[src/rtl/wb_arbiter.sv]
// Write-back arbiter driving the register file's single write port: in-order ALU
// results take priority, load returns are buffered in a small FIFO with WAW kill.
module wb_arbiter #(
  parameter int unsigned DW    = 64,
  parameter int unsigned AW    = 5,
  parameter int unsigned DEPTH = 4
) (
  input  logic                         clk,
  input  logic                         reset_n,
  input  logic                         alu_valid,
  input  logic [AW-1:0]                alu_wa,
  input  logic [DW-1:0]                alu_wd,
  input  logic                         mem_valid,
  output logic                         mem_ready,
  input  logic [AW-1:0]                mem_wa,
  input  logic [DW-1:0]                mem_wd,
  output logic                         we3,
  output logic [AW-1:0]                wa3,
  output logic [DW-1:0]                wd3,
  output logic [(2**AW)-1:0]           pending,
  output logic [$clog2(DEPTH+1)-1:0]   fifo_count
);

  localparam int unsigned PW = (DEPTH > 1) ? $clog2(DEPTH) : 1;
  localparam int unsigned CW = $clog2(DEPTH + 1);
  localparam int unsigned NR = 2 ** AW;

  logic          occ_q  [DEPTH];
  logic          kill_q [DEPTH];
  logic [AW-1:0] wa_q   [DEPTH];
  logic [DW-1:0] wd_q   [DEPTH];
  logic [PW-1:0] rd_q, wr_q;

  logic          occ_n  [DEPTH];
  logic          kill_n [DEPTH];
  logic [AW-1:0] wa_n   [DEPTH];
  logic [DW-1:0] wd_n   [DEPTH];
  logic [PW-1:0] rd_n, wr_n;
  logic [CW-1:0] count_n;
  logic          we_n, ready_n;
  logic [AW-1:0] wa3_n;
  logic [DW-1:0] wd3_n;
  logic [NR-1:0] pending_n;

  logic alu_req, push, pop;

  // Next FIFO state, write-port selection and derived status, all from registered state
  always_comb begin
    occ_n     = occ_q;
    kill_n    = kill_q;
    wa_n      = wa_q;
    wd_n      = wd_q;
    rd_n      = rd_q;
    wr_n      = wr_q;
    we_n      = 1'b0;
    wa3_n     = wa3;
    wd3_n     = wd3;
    pending_n = '0;

    alu_req = alu_valid && (alu_wa != '1);
    push    = mem_valid && mem_ready && (mem_wa != '1);
    pop     = !alu_req && (fifo_count != '0);

    // The ALU result is younger than any buffered load to the same register
    for (int i = 0; i < int'(DEPTH); i++) begin
      if (alu_req && occ_q[i] && (wa_q[i] == alu_wa)) kill_n[i] = 1'b1;
    end

    if (alu_req) begin
      we_n  = 1'b1;
      wa3_n = alu_wa;
      wd3_n = alu_wd;
    end else if (pop) begin
      occ_n[rd_q] = 1'b0;
      rd_n        = rd_q + PW'(1);
      if (!kill_q[rd_q]) begin
        we_n  = 1'b1;
        wa3_n = wa_q[rd_q];
        wd3_n = wd_q[rd_q];
      end
    end

    // Pushed after the kill scan, so a same-cycle matching ALU write leaves it live
    if (push) begin
      occ_n[wr_q]  = 1'b1;
      kill_n[wr_q] = 1'b0;
      wa_n[wr_q]   = mem_wa;
      wd_n[wr_q]   = mem_wd;
      wr_n         = wr_q + PW'(1);
    end

    count_n = fifo_count + CW'(push) - CW'(pop);
    ready_n = count_n < CW'(DEPTH);

    for (int i = 0; i < int'(DEPTH); i++) begin
      if (occ_n[i] && !kill_n[i]) pending_n[wa_n[i]] = 1'b1;
    end
    pending_n[NR-1] = 1'b0;
  end

  always_ff @(posedge clk or negedge reset_n) begin
    if (!reset_n) begin
      for (int i = 0; i < int'(DEPTH); i++) begin
        occ_q[i]  <= 1'b0;
        kill_q[i] <= 1'b0;
        wa_q[i]   <= '0;
        wd_q[i]   <= '0;
      end
      rd_q       <= '0;
      wr_q       <= '0;
      fifo_count <= '0;
      mem_ready  <= 1'b1;
      we3        <= 1'b0;
      wa3        <= '0;
      wd3        <= '0;
      pending    <= '0;
    end else begin
      occ_q      <= occ_n;
      kill_q     <= kill_n;
      wa_q       <= wa_n;
      wd_q       <= wd_n;
      rd_q       <= rd_n;
      wr_q       <= wr_n;
      fifo_count <= count_n;
      mem_ready  <= ready_n;
      we3        <= we_n;
      wa3        <= wa3_n;
      wd3        <= wd3_n;
      pending    <= pending_n;
    end
  end

endmodule

[config.mk]
export PLATFORM = asap7
export DESIGN_NAME = wb_arbiter
export DESIGN_NICKNAME = d
export VERILOG_FILES = /design/src/rtl/wb_arbiter.sv
export SDC_FILE = /design/constraint.sdc
export NUM_CORES = 1
export LEC_CHECK = 0
export BUFFER_PORTS_ARGS = -buffer_cell BUFx2_ASAP7_75t_R
export CAP_MARGIN = 15
export CORE_UTILIZATION = 60
export CORNER = BC
export CTS_CLUSTER_DIAMETER = 40
export DETAILED_ROUTE_END_ITERATION = 10
export HOLD_SLACK_MARGIN = 12.0
export PLACE_DENSITY = 0.83
export SLEW_MARGIN = 5
export SYNTH_ARGS = -nofsm -noshare
export SYNTH_HDL_FRONTEND = slang
export SYNTH_SLANG_ARGS = --single-unit
[constraint.sdc]
# times in ps, capacitances in fF
create_clock -name clk -period 390 [get_ports clk]
set_input_delay 19.5 -clock clk [delete_from_list [all_inputs] [get_ports clk]]
set_output_delay 19.5 -clock clk [all_outputs]
set_load 0.5 [all_outputs]
Word-level counts from Yosys, hierarchy flattened --
Index checks and enable logic that the tools add are counted.
Cells by class: add/sub/neg operators 4, $mul 0, divide/modulo/power cells 0, magnitude comparators 13, equality and inequality tests 7, shifts and indexed selects 0, muxes and demuxes 49, bitwise logic cells 11, reductions and logical operators 31
Operators by type and width (number):
- 64-bit two-way mux | 6
- 256-bit bitwise mux | 1
- 64-bit binary-select mux with 2-bit select | 1
- 64-bit demux with 2-bit select | 1
- 31-bit two-way mux | 4
- 31-bit bitwise OR | 3
- 5-bit two-way mux | 6
- 5-bit by 6-bit < comparator with 1-bit output (second input constant) | 4
- 1-bit logical AND | 22
- 20-bit bitwise mux | 1
- 1-bit demux with 5-bit select | 4
- 5-bit equality test | 4
- 5-bit by 1-bit greater-or-equal comparator with 1-bit output (second input constant) | 4
- 20-bit two-way mux | 1
- 4-bit two-way mux | 4
- 1-bit two-way mux | 15
- 5-bit binary-select mux with 2-bit select | 1
- 5-bit demux with 2-bit select | 1
- 5-bit inequality test (second input constant) | 2
- 4-bit bitwise AND | 2
- 4-bit inverter | 2
- 3-bit greater-or-equal comparator (second input constant) | 2
- 3-bit by 1-bit < comparator with 1-bit output (second input constant) | 2
- 2-bit inverter with 3-bit output | 2
- 13 further kinds | 20
Word-level totals: bits in registers 393, bits in latches 0, bits in writable memories 0, bits in read-only memories 0, input bits 142, output and inout port bits 106, word-level logic and storage cells 139, memories kept 0

Depth between registers and ports, before layout --
Gate-level depths: netlist of run 1.
depth after elaboration 19, gate-level depth with buffers 10, gate-level depth less buffers 8

Worst setup path after synthesis of run 1 --
OpenSTA, ideal clock, no wires.
kind reg-to-reg, start point register rd_q[0], end point register pending[15], library setup time 14.9 ps, arrival 213.6 ps, data required time 375.1 ps, slack 161.5 ps, cell stages (with the launch flop) 9, buffers on the path 2, clock period less this slack 228.5 ps, cell sequence DFFASRHQNx1 BUFx2 INVx1 OA211x2 AOI21x1 AO31x2 BUFx2 AND3x1 AO221x1
Between the ends: longest elaborated chain between the ends 19, elaborated cells on any way between the ends 23, those cells by class 2 x order compare; 9 x mux; 7 x bitwise; 5 x reduce/logical
RTL lines:
- start, declared | RTL line 32 | logic [PW-1:0] rd_q, wr_q;
- start signal, assigned | RTL line 122 | rd_q <= rd_n;
- 2-bit inverter with 3-bit output (implied by the code) (*) | RTL line 74 | occ_n[rd_q] = 1'b0;
- 3-bit greater-or-equal comparator (implied by the code) / 3-bit by 1-bit < comparator with 1-bit output (equally long branches) | RTL line 74
- 1-bit logical AND (implied by the code) | RTL line 74
- 1-bit two-way mux (implied by the code) | RTL line 74
- 1-bit demux with 2-bit select (*) | RTL line 74
- 4-bit inverter (no line) (*)
- 4-bit bitwise AND (no line) (*)
- 4-bit two-way mux (*) | RTL line 73 | end else if (pop) begin
- [4 not listed]
- 31-bit two-way mux | RTL line 96 | if (occ_n[i] && !kill_n[i]) pending_n[wa_n[i]] = 1'b1;
- 31-bit bitwise OR (no line)
- 31-bit two-way mux | RTL line 96
- 31-bit bitwise OR (no line)
- 31-bit two-way mux | RTL line 96
- 31-bit bitwise OR (no line)
- 31-bit two-way mux (*) | RTL line 96
- net pending_n[15] | RTL line 43 | logic [NR-1:0] pending_n;
- end signal, assigned | RTL line 129 | pending <= pending_n;
- end, declared | RTL line 20 | output logic [(2**AW)-1:0] pending,
The timed path passes the listed nets; every way through them passes the cells marked *. A chain may end at the register's enable or synchronous reset.

Final worst setup path of run 1 --
start point register wr_q[0], end point register wd_q[235] (netlist bit)
Between the ends: longest elaborated chain between the ends 6, elaborated cells on any way between the ends 7, those cells by class 2 x order compare; 3 x mux; 1 x bitwise; 1 x reduce/logical
RTL lines:
- start, declared | RTL line 32
- start signal, assigned | RTL line 123 | wr_q <= wr_n;
- 2-bit inverter with 3-bit output (implied by the code) (*) | RTL line 88 | wd_n[wr_q] = mem_wd;
- 3-bit greater-or-equal comparator (implied by the code) / 3-bit by 1-bit < comparator with 1-bit output (equally long branches) | RTL line 88
- 1-bit logical AND (implied by the code) | RTL line 88
- 64-bit two-way mux (implied by the code) | RTL line 88
- 64-bit demux with 2-bit select (*) | RTL line 88
- 256-bit bitwise mux (*) | RTL line 88
- end signal, assigned | RTL line 121 | wd_q <= wd_n;
- end, declared | RTL line 31 | logic [DW-1:0] wd_q [DEPTH];
Every way passes the cells marked *; elsewhere a longest branch is shown, timed or not.

==> results of run 1 <==
per-stage QoR:
step / cells / utilization / area [um2] / hold WS, ps
global route: 3591 / 0.8035 / 398.6 / 12.71
global placement: 2805 / 0.6738 / 334.3 / 34.28
detailed placement: 2805 / 0.6738 / 334.3 / 34.40
finish: 3591 / 0.8035 / 398.6 / 13.19
floorplan: 2529 / - / 320.6 / -6.292
CTS: 3414 / 0.7765 / 385.2 / -28.19
cell type report:
class | count | area, um2
sequential | 393 | 149.0
multi-input combinational | 1307 | 130.2
fill | 2007 | 97.51
timing repair buffer | 1025 | 76.40
tie | 394 | 17.23
inverter | 270 | 11.85
clock buffer | 29 | 7.888
tap | 164 | 4.782
clock inverter | 9 | 1.312
power by group:
group | total, W | switching [W] | internal, W | leakage, nW
clock network | 0.00115 | 0.000561 | 0.000589 | 8.52
logic | 0.00498 | 0.00227 | 0.00271 | 150
registers | 0.00297 | 0.000475 | 0.00250 | 46.0
synthesized netlist by cell type (3+ instances only):
library cell,n,area (um2)
OR4x1,4,0.4082
OR3x1,80,6.998
AND2x2,131,11.46
NOR2x1,14,1.225
OA21x2,147,15.00
OR2x2,13,1.137
AO32x1,4,0.4666
AO221x1,23,3.353
BUFx6f,3,0.4374
NAND2x1,284,24.84
AO33x2,4,0.5832
AND2x4,3,0.4374
OA211x2,211,24.61
OR5x1,4,0.4666
XNOR2x2,20,3.208
INVx2,3,0.1750
INVx1,267,11.68
XOR2x2,6,0.9623
AND3x1,41,3.587
AOI21x1,3,0.3499
BUFx2,151,11.01
AND4x1,37,3.776
BUFx3,10,0.8748
DFFASRHQNx1,393,149.0
AO22x1,31,4.068
AO21x1,233,20.38
worst min-delay path by stage:
stage	to	slack, ps	cells after the start
4_1_cts	wa_q[18]$_DFF_PN0_	-28	2
2_1_floorplan	mem_ready$_DFF_PN1_	-6	0
3_5_place_dp	wd3[52]$_DFFE_PN0P_	34	2
3_3_place_gp	wd3[52]$_DFFE_PN0P_	34	2
6_report	wa_q[1]$_DFF_PN0_	13	5
5_1_grt	wd_q[68]$_DFFE_PN0P_	13	6
sequential cells by signal, indices dropped and copies added (netlist names):
signal,cells
wa_q,20
mem_ready,1
wa3,5
rd_q,2
occ_q,4
wd_q,256
kill_q,4
fifo_count,3
pending,31
we3,1
wr_q,2
wd3,64
tightest hold or removal path, delay by kind of cell:
| family | cells | cell delay, ps |
|---|---|---|
| AO/OA/AOI/OAI | 1 | 17 |
| buffers and inverters | 4 | 61 |
cell usage in the layout (no fill, tap or decap), types with 5 or more instances in the layout:
cell type    synthesis  final
BUFx12               0      5
OR2x2               13     13
BUFx3               10     22
AO221x1             23     23
BUFx16f              0     20
DFFASRHQNx1        393    393
OR3x1               80     79
BUFx2              151    991
AO22x1              31     31
INVx1              267    267
XOR2x2               6      6
XNOR2x2             20     20
BUFx6f               3      9
AND3x1              41     39
AND2x2             131    131
AND4x1              37     37
AO21x1             233    233
OA21x2             147    147
OA211x2            211    211
NOR2x1              14     13
BUFx8                0      7
TIEHIx1              1    393
NAND2x1            284    284
cell families (layout without fill, tap and decap cells):
| group | Yosys count | in the layout | synth area share |
|---|---|---|---|
| buffers and inverters | 435 | 1333 | 0.08006 |
| AO/OA/AOI/OAI | 661 | 661 | 0.2302 |
| flip-flops | 393 | 393 | 0.4910 |
| other | 2 | 394 | 0.0002883 |
| adder cells (fa/ha/maj) | 1 | 1 | 0.0006728 |
| XOR/XNOR | 26 | 26 | 0.01374 |
| AND/OR/NAND/NOR | 619 | 619 | 0.1840 |
layer usage:
metal | routed length (um) | track usage | vias to the layer above
M3 | 4621 | 0.3553 | 3037
M5 | 309 | 0.03319 | 4
M6 | 0 | 0 | 0
M2 | 2382 | 0.3605 | 14170
M1 | - | - | 9343
M4 | 1453 | 0.03142 | 321
M7 | 0 | 0 | -
timing repair:
action / in CTS / in global routing
setup buffers: 0 / 0
hold buffers: 571 / 175
hold endpoints to repair: 486 / 107
==> metrics.txt, run 1 <==
wire per inst 2.441 um; Final HPWL DP between 4000 and 5000 um; r2r startpoint wr_q[0]$_DFFE_PN0P_; first-pass GRT wire length 12410 um; Worst path top cell family by delay simple AND/OR/NAND/NOR gates; Slew Limit Headroom 0.1984; Max Cap Viol 0; Worst Path Arrival about 380 ps; hold crit path type in2reg; Vias about 27000; Syn. warnings 1; Initial Utilization 0.6115; Setup TNS 0 ps; leakage power slightly above 200 nW; R2R cell count 5; Worst-path clk slew 15 ps; Crit path buffers/inverters 2; core area roughly 500 um2; Syn-to-layout area delta 31.39%; Num CTS Buffers 21; internal reg-to-reg setup slack 71 ps; Startpoint Class register; kind of critical path reg2reg; pre-CTS setup slack 102.6 ps; Stages on worst setup path 5; Power Density 22840 nW/um2; Worst Path Required roughly 450 ps; fraction of layout cells with a size suffix above 1 0.4715; count of cell types in the netlist 39; Root Buffer BUFx8; Async S/R FF share, synth 1.000; grt ovf 0; mapped cell area 303.4 um2; skew final 6.809 ps; Die H 24.49 um; Syn Inst Count 2137; Bufs on Longest Clock Path 3; critical path's slowest cell OR5x2; Skew-Pair Late Insertion Delay 73 ps; endpoint type of the worst setup path register; H-tree levels 1; Final period util 0.8186; 1st-iter DRT viols 825; Pre-antenna DRT Iters 6; final slew viol count 0; Vias/cell between 7 and 8; HP Start mem_wa[1]; highest clock rate 3132 MHz; worst-path fanout max 83; clock sinks between 300 and 400; worst reg2reg endpoint wd_q[235]$_DFFE_PN0P_; die area between 500 and 600 um2; # DRC 0; fin nets 3555; worst setup margin 70.74 ps; Setup crit end wd_q[235]$_DFFE_PN0P_; crit-path max cell delay 70 ps; GP Congestion 0.6284; ANT cells 0; Final min period 319.3 ps; endpoints failing setup 0; GRT Util Overall 0.1599; Primary FF master, synth DFFASRHQNx1; CP cell instances INVx1 > OR5x2 > BUFx6f > NAND2x1 > OA21x2; final wirelength about 8800 um; Peak VDD IR ~8.0 mV; Final Hold Fails 0; Power Total approximately 0.009 W; TritonCTS clock tree done; post-route ant nets 0; post-synthesis sequential area ratio 0.4910; worst slew pin tran 256.5 ps; FF+latch count, synth 393; Die W 24.49 um; largest net degree at the start of global routing 131; vias in the first global route 23770; launch point of the critical path wr_q[0]$_DFFE_PN0P_; RSZ-0062 raised after global routing no; Port Buffers 246; Syn Area/Cell 0.1420 um2; Ports around 250; cell row count 82; status finished clean
Note: power is estimated with default switching activity, not from simulation.
==> run 2: changes to the inputs <==
--- a/config.mk
+++ b/config.mk
@@ -7,12 +7,12 @@
 export LEC_CHECK = 0
 export BUFFER_PORTS_ARGS = -buffer_cell BUFx2_ASAP7_75t_R
 export CAP_MARGIN = 15
-export CORE_UTILIZATION = 60
+export CORE_UTILIZATION = 54
 export CORNER = BC
 export CTS_CLUSTER_DIAMETER = 40
 export DETAILED_ROUTE_END_ITERATION = 10
 export HOLD_SLACK_MARGIN = 12.0
-export PLACE_DENSITY = 0.83
+export PLACE_DENSITY = 0.79
 export SLEW_MARGIN = 5
 export SYNTH_ARGS = -nofsm -noshare
 export SYNTH_HDL_FRONTEND = slang
==> constraint.sdc (replaced) <==
# times in ps, capacitances in fF
create_clock -name clk -period 260 [get_ports clk]
set_input_delay 13 -clock clk [delete_from_list [all_inputs] [get_ports clk]]
set_output_delay 13 -clock clk [all_outputs]
set_load 0.5 [all_outputs]
==> metrics.txt, run 2 (synthesized netlist as in run 1, its figures left out) <==
Max Cap Viol 0 (unchanged); vias in the first global route 23770 (+0.017%); fraction of layout cells with a size suffix above 1 0.4856 (+0.01410); wire per inst 2.411 um (-1.2%); Clock Power Share 0.124 (-0.002); wl on M2 2560 um (+7.5%); switching power 0.004875 W (+47%); Pre-antenna DRT Iters 6 (unchanged); worst-path fanout max 71 (-14%); Largest register FFs 256 (unchanged); post-route ant nets 0 (unchanged); grt ovf 0 (unchanged); status complete, but fails checks; worst setup margin -3.667 ps (-74.41 ps); first-pass GRT wire length 12720 um (+2.5%); Die H 25.70 um (+5.0%); Slew Limit Headroom 0.4985 (+0.3001); skew final 8.065 ps (+1.257 ps); Worst Path Arrival 330 ps (-45 ps); highest clock rate 3793 MHz (+21%); M3 wire len 4673 um (+1.1%); hold path cells 7 (+2); violated checks setup timing; commonest non-fill, non-tap cells in the layout 1037 x BUFx2, 393 x DFFASRHQNx1, 393 x TIEHIx1; dpl cell area 339.9 um2 (+1.7%); Startpoint Class register; core area 555.6 um2 (+12%); internal power 0.008593 W (+48%); Power Density 33150 nW/um2 (+45%); GRT Util Overall 0.1466 (-0.01330); M4 WL post-DR 1303 um (-10%); most common cell after layout, fill and taps aside BUFx2; endpoints failing setup 6 (+6); Vias 27220 (+1.3%); H-tree levels 1 (unchanged); hold_ws 13.78 ps (+0.5906 ps); R2R cell count 6 (+1); Initial Utilization 0.5461 (-0.06541); Skew-Pair Late Insertion Delay 72 ps (about the same); largest net degree at the start of global routing 85 (-35%); Worst Path Required 326 ps (-120 ps); CP cell instances BUFx6f > BUFx6f > OA211x2 > OR3x1 > OA211x2 > AO21x1; # DRC 0 (unchanged); largest registers wd_q: 256 flops, wd3: 64 flops, pending: 31 flops; Stages on worst setup path 6 (+1); Num CTS Buffers 21 (unchanged); part of the power in combinational logic 0.552 (+0.005); kind of critical path reg2reg; critical path's slowest cell DFFASRHQNx1; Final period util 1.014 (+0.1955); Core Util, Final 0.7313 (-0.07222); worst slew pin tran 160.5 ps (-96.04 ps); Vias/cell 7.371 (-1.5%); fin nets 3649 (+2.6%); endpoint type of the worst setup path register; final wirelength 8905 um (+1.6%); Worst-path clk slew 15 ps (about the same); Die W 25.70 um (+5.0%); die area 660.6 um2 (+10%); crit-path max cell delay 49 ps (-20 ps); hold crit path type in2reg; Final HPWL DP 4863 um (+6.7%); cell row count 87 (+6.1%); Worst path top cell family by delay compound AO/OA/AOI/OAI gates; Final min period 263.7 ps (-55.59 ps); Reg with most FFs wd_q; final slew viol count 0 (unchanged); TritonCTS clock tree done; Bufs on Longest Clock Path 3 (unchanged); Seq pwr share 0.324 (-0.002); Syn-to-layout area delta 33.90%; 1st-iter DRT viols 772 (-6.4%); Ports 248 (unchanged); Port Buffers 246 (unchanged); Design Area, Final 406.3 um2 (+1.9%); ANT cells 0 (unchanged); Final Hold Fails 0 (unchanged); Root Buffer BUFx8; Peak VDD IR 11.10 mV (+38%); Crit path buffers/inverters 2 (unchanged); clock sinks 393 (unchanged); GP Congestion 0.6310 (+0.41%); Sw Share 0.3619 (-0.001191); leakage power 211.2 nW (+3.1%)
-- run 2: changes by cell type in the layout (fill, tap and decap cells not counted), moves of 2 or more --
cell	delta
BUFx12	-3
BUFx16f	-2
BUFx6f	+16
BUFx2	+46
BUFx8	+3
BUFx3	+34
-- run 2: repair_timing --
action	in CTS	in global routing
endpoints found under the setup margin	0	2
setup buffers	0	1
endpoints found under the hold margin	587	60
hold buffers	584	208
-- run 2: layer usage --
metal | vias to the layer above | global-route usage | part of all wire
M3 | 2818 | 0.3183 | 0.52
M6 | 14 | 0 | 0.00090
M7 | - | 0 | 0.0019
M5 | 18 | 0.03262 | 0.038
M1 | 9528 | - | -
M4 | 341 | 0.03057 | 0.15
M2 | 14500 | 0.3339 | 0.29
-- run 2: final timing paths --
| path | startpoint | end | slack, ps |
|---|---|---|---|
| min in group asynchronous | reset_n | wa3[3]$_DFFE_PN0P_ | 28 |
| max | rd_q[0]$_DFFE_PN0P_ | wd3[23]$_DFFE_PN0P_ | -4 |
| max reg2reg | rd_q[0]$_DFFE_PN0P_ | wd3[23]$_DFFE_PN0P_ | -4 |
| max in group asynchronous | reset_n | wd_q[11]$_DFFE_PN0P_ | 100 |
| min | alu_wd[11] | wd3[11]$_DFFE_PN0P_ | 14 |
| min reg2reg | kill_q[2]$_DFF_PN0_ | kill_q[2]$_DFF_PN0_ | 47 |
-- run 2: power groups by stage --
stage               Sequential [W]  Combinational [W]  Clock (W)
finish                     0.00436            0.00744    0.00167
detailed placement         0.00439            0.00675          0
CTS                        0.00434            0.00716    0.00166
floorplan                  0.00432            0.00566          0
global placement           0.00437            0.00668          0
global route               0.00440            0.00767    0.00172
-- run 2: layout make-up --
| cell class | instances | area [um2] |
|---|---|---|
| clock buffers | 29 | 7.713 |
| clock inverters | 7 | 0.6707 |
| fillers | 2384 | 149.3 |
| inverters | 270 | 11.85 |
| multi-input cells | 1307 | 130.3 |
| flip-flops and latches | 393 | 149.0 |
| well taps | 174 | 5.074 |
| tie cells | 394 | 17.23 |
| repair buffers | 1119 | 84.42 |
-- run 2: tightest hold or removal path: stages --
cell	delay (ps)
BUFx2	10
BUFx2	12
BUFx2	12
BUFx2	12
BUFx2	12
BUFx2	12
AO21x1	14
-- run 2: metrics by stage --
step           total power, W  setup TNS, ps  worst slack, ps  instances
6_report              0.01347         -13.48           -3.667       3693
5_1_grt               0.01379         -7.020           -4.358       3693
4_1_cts               0.01316              0            8.618       3484
3_5_place_dp          0.01114              0            15.96       2864
3_3_place_gp          0.01105              0            16.72       2864
2_1_floorplan        0.009979              0            31.46       2529
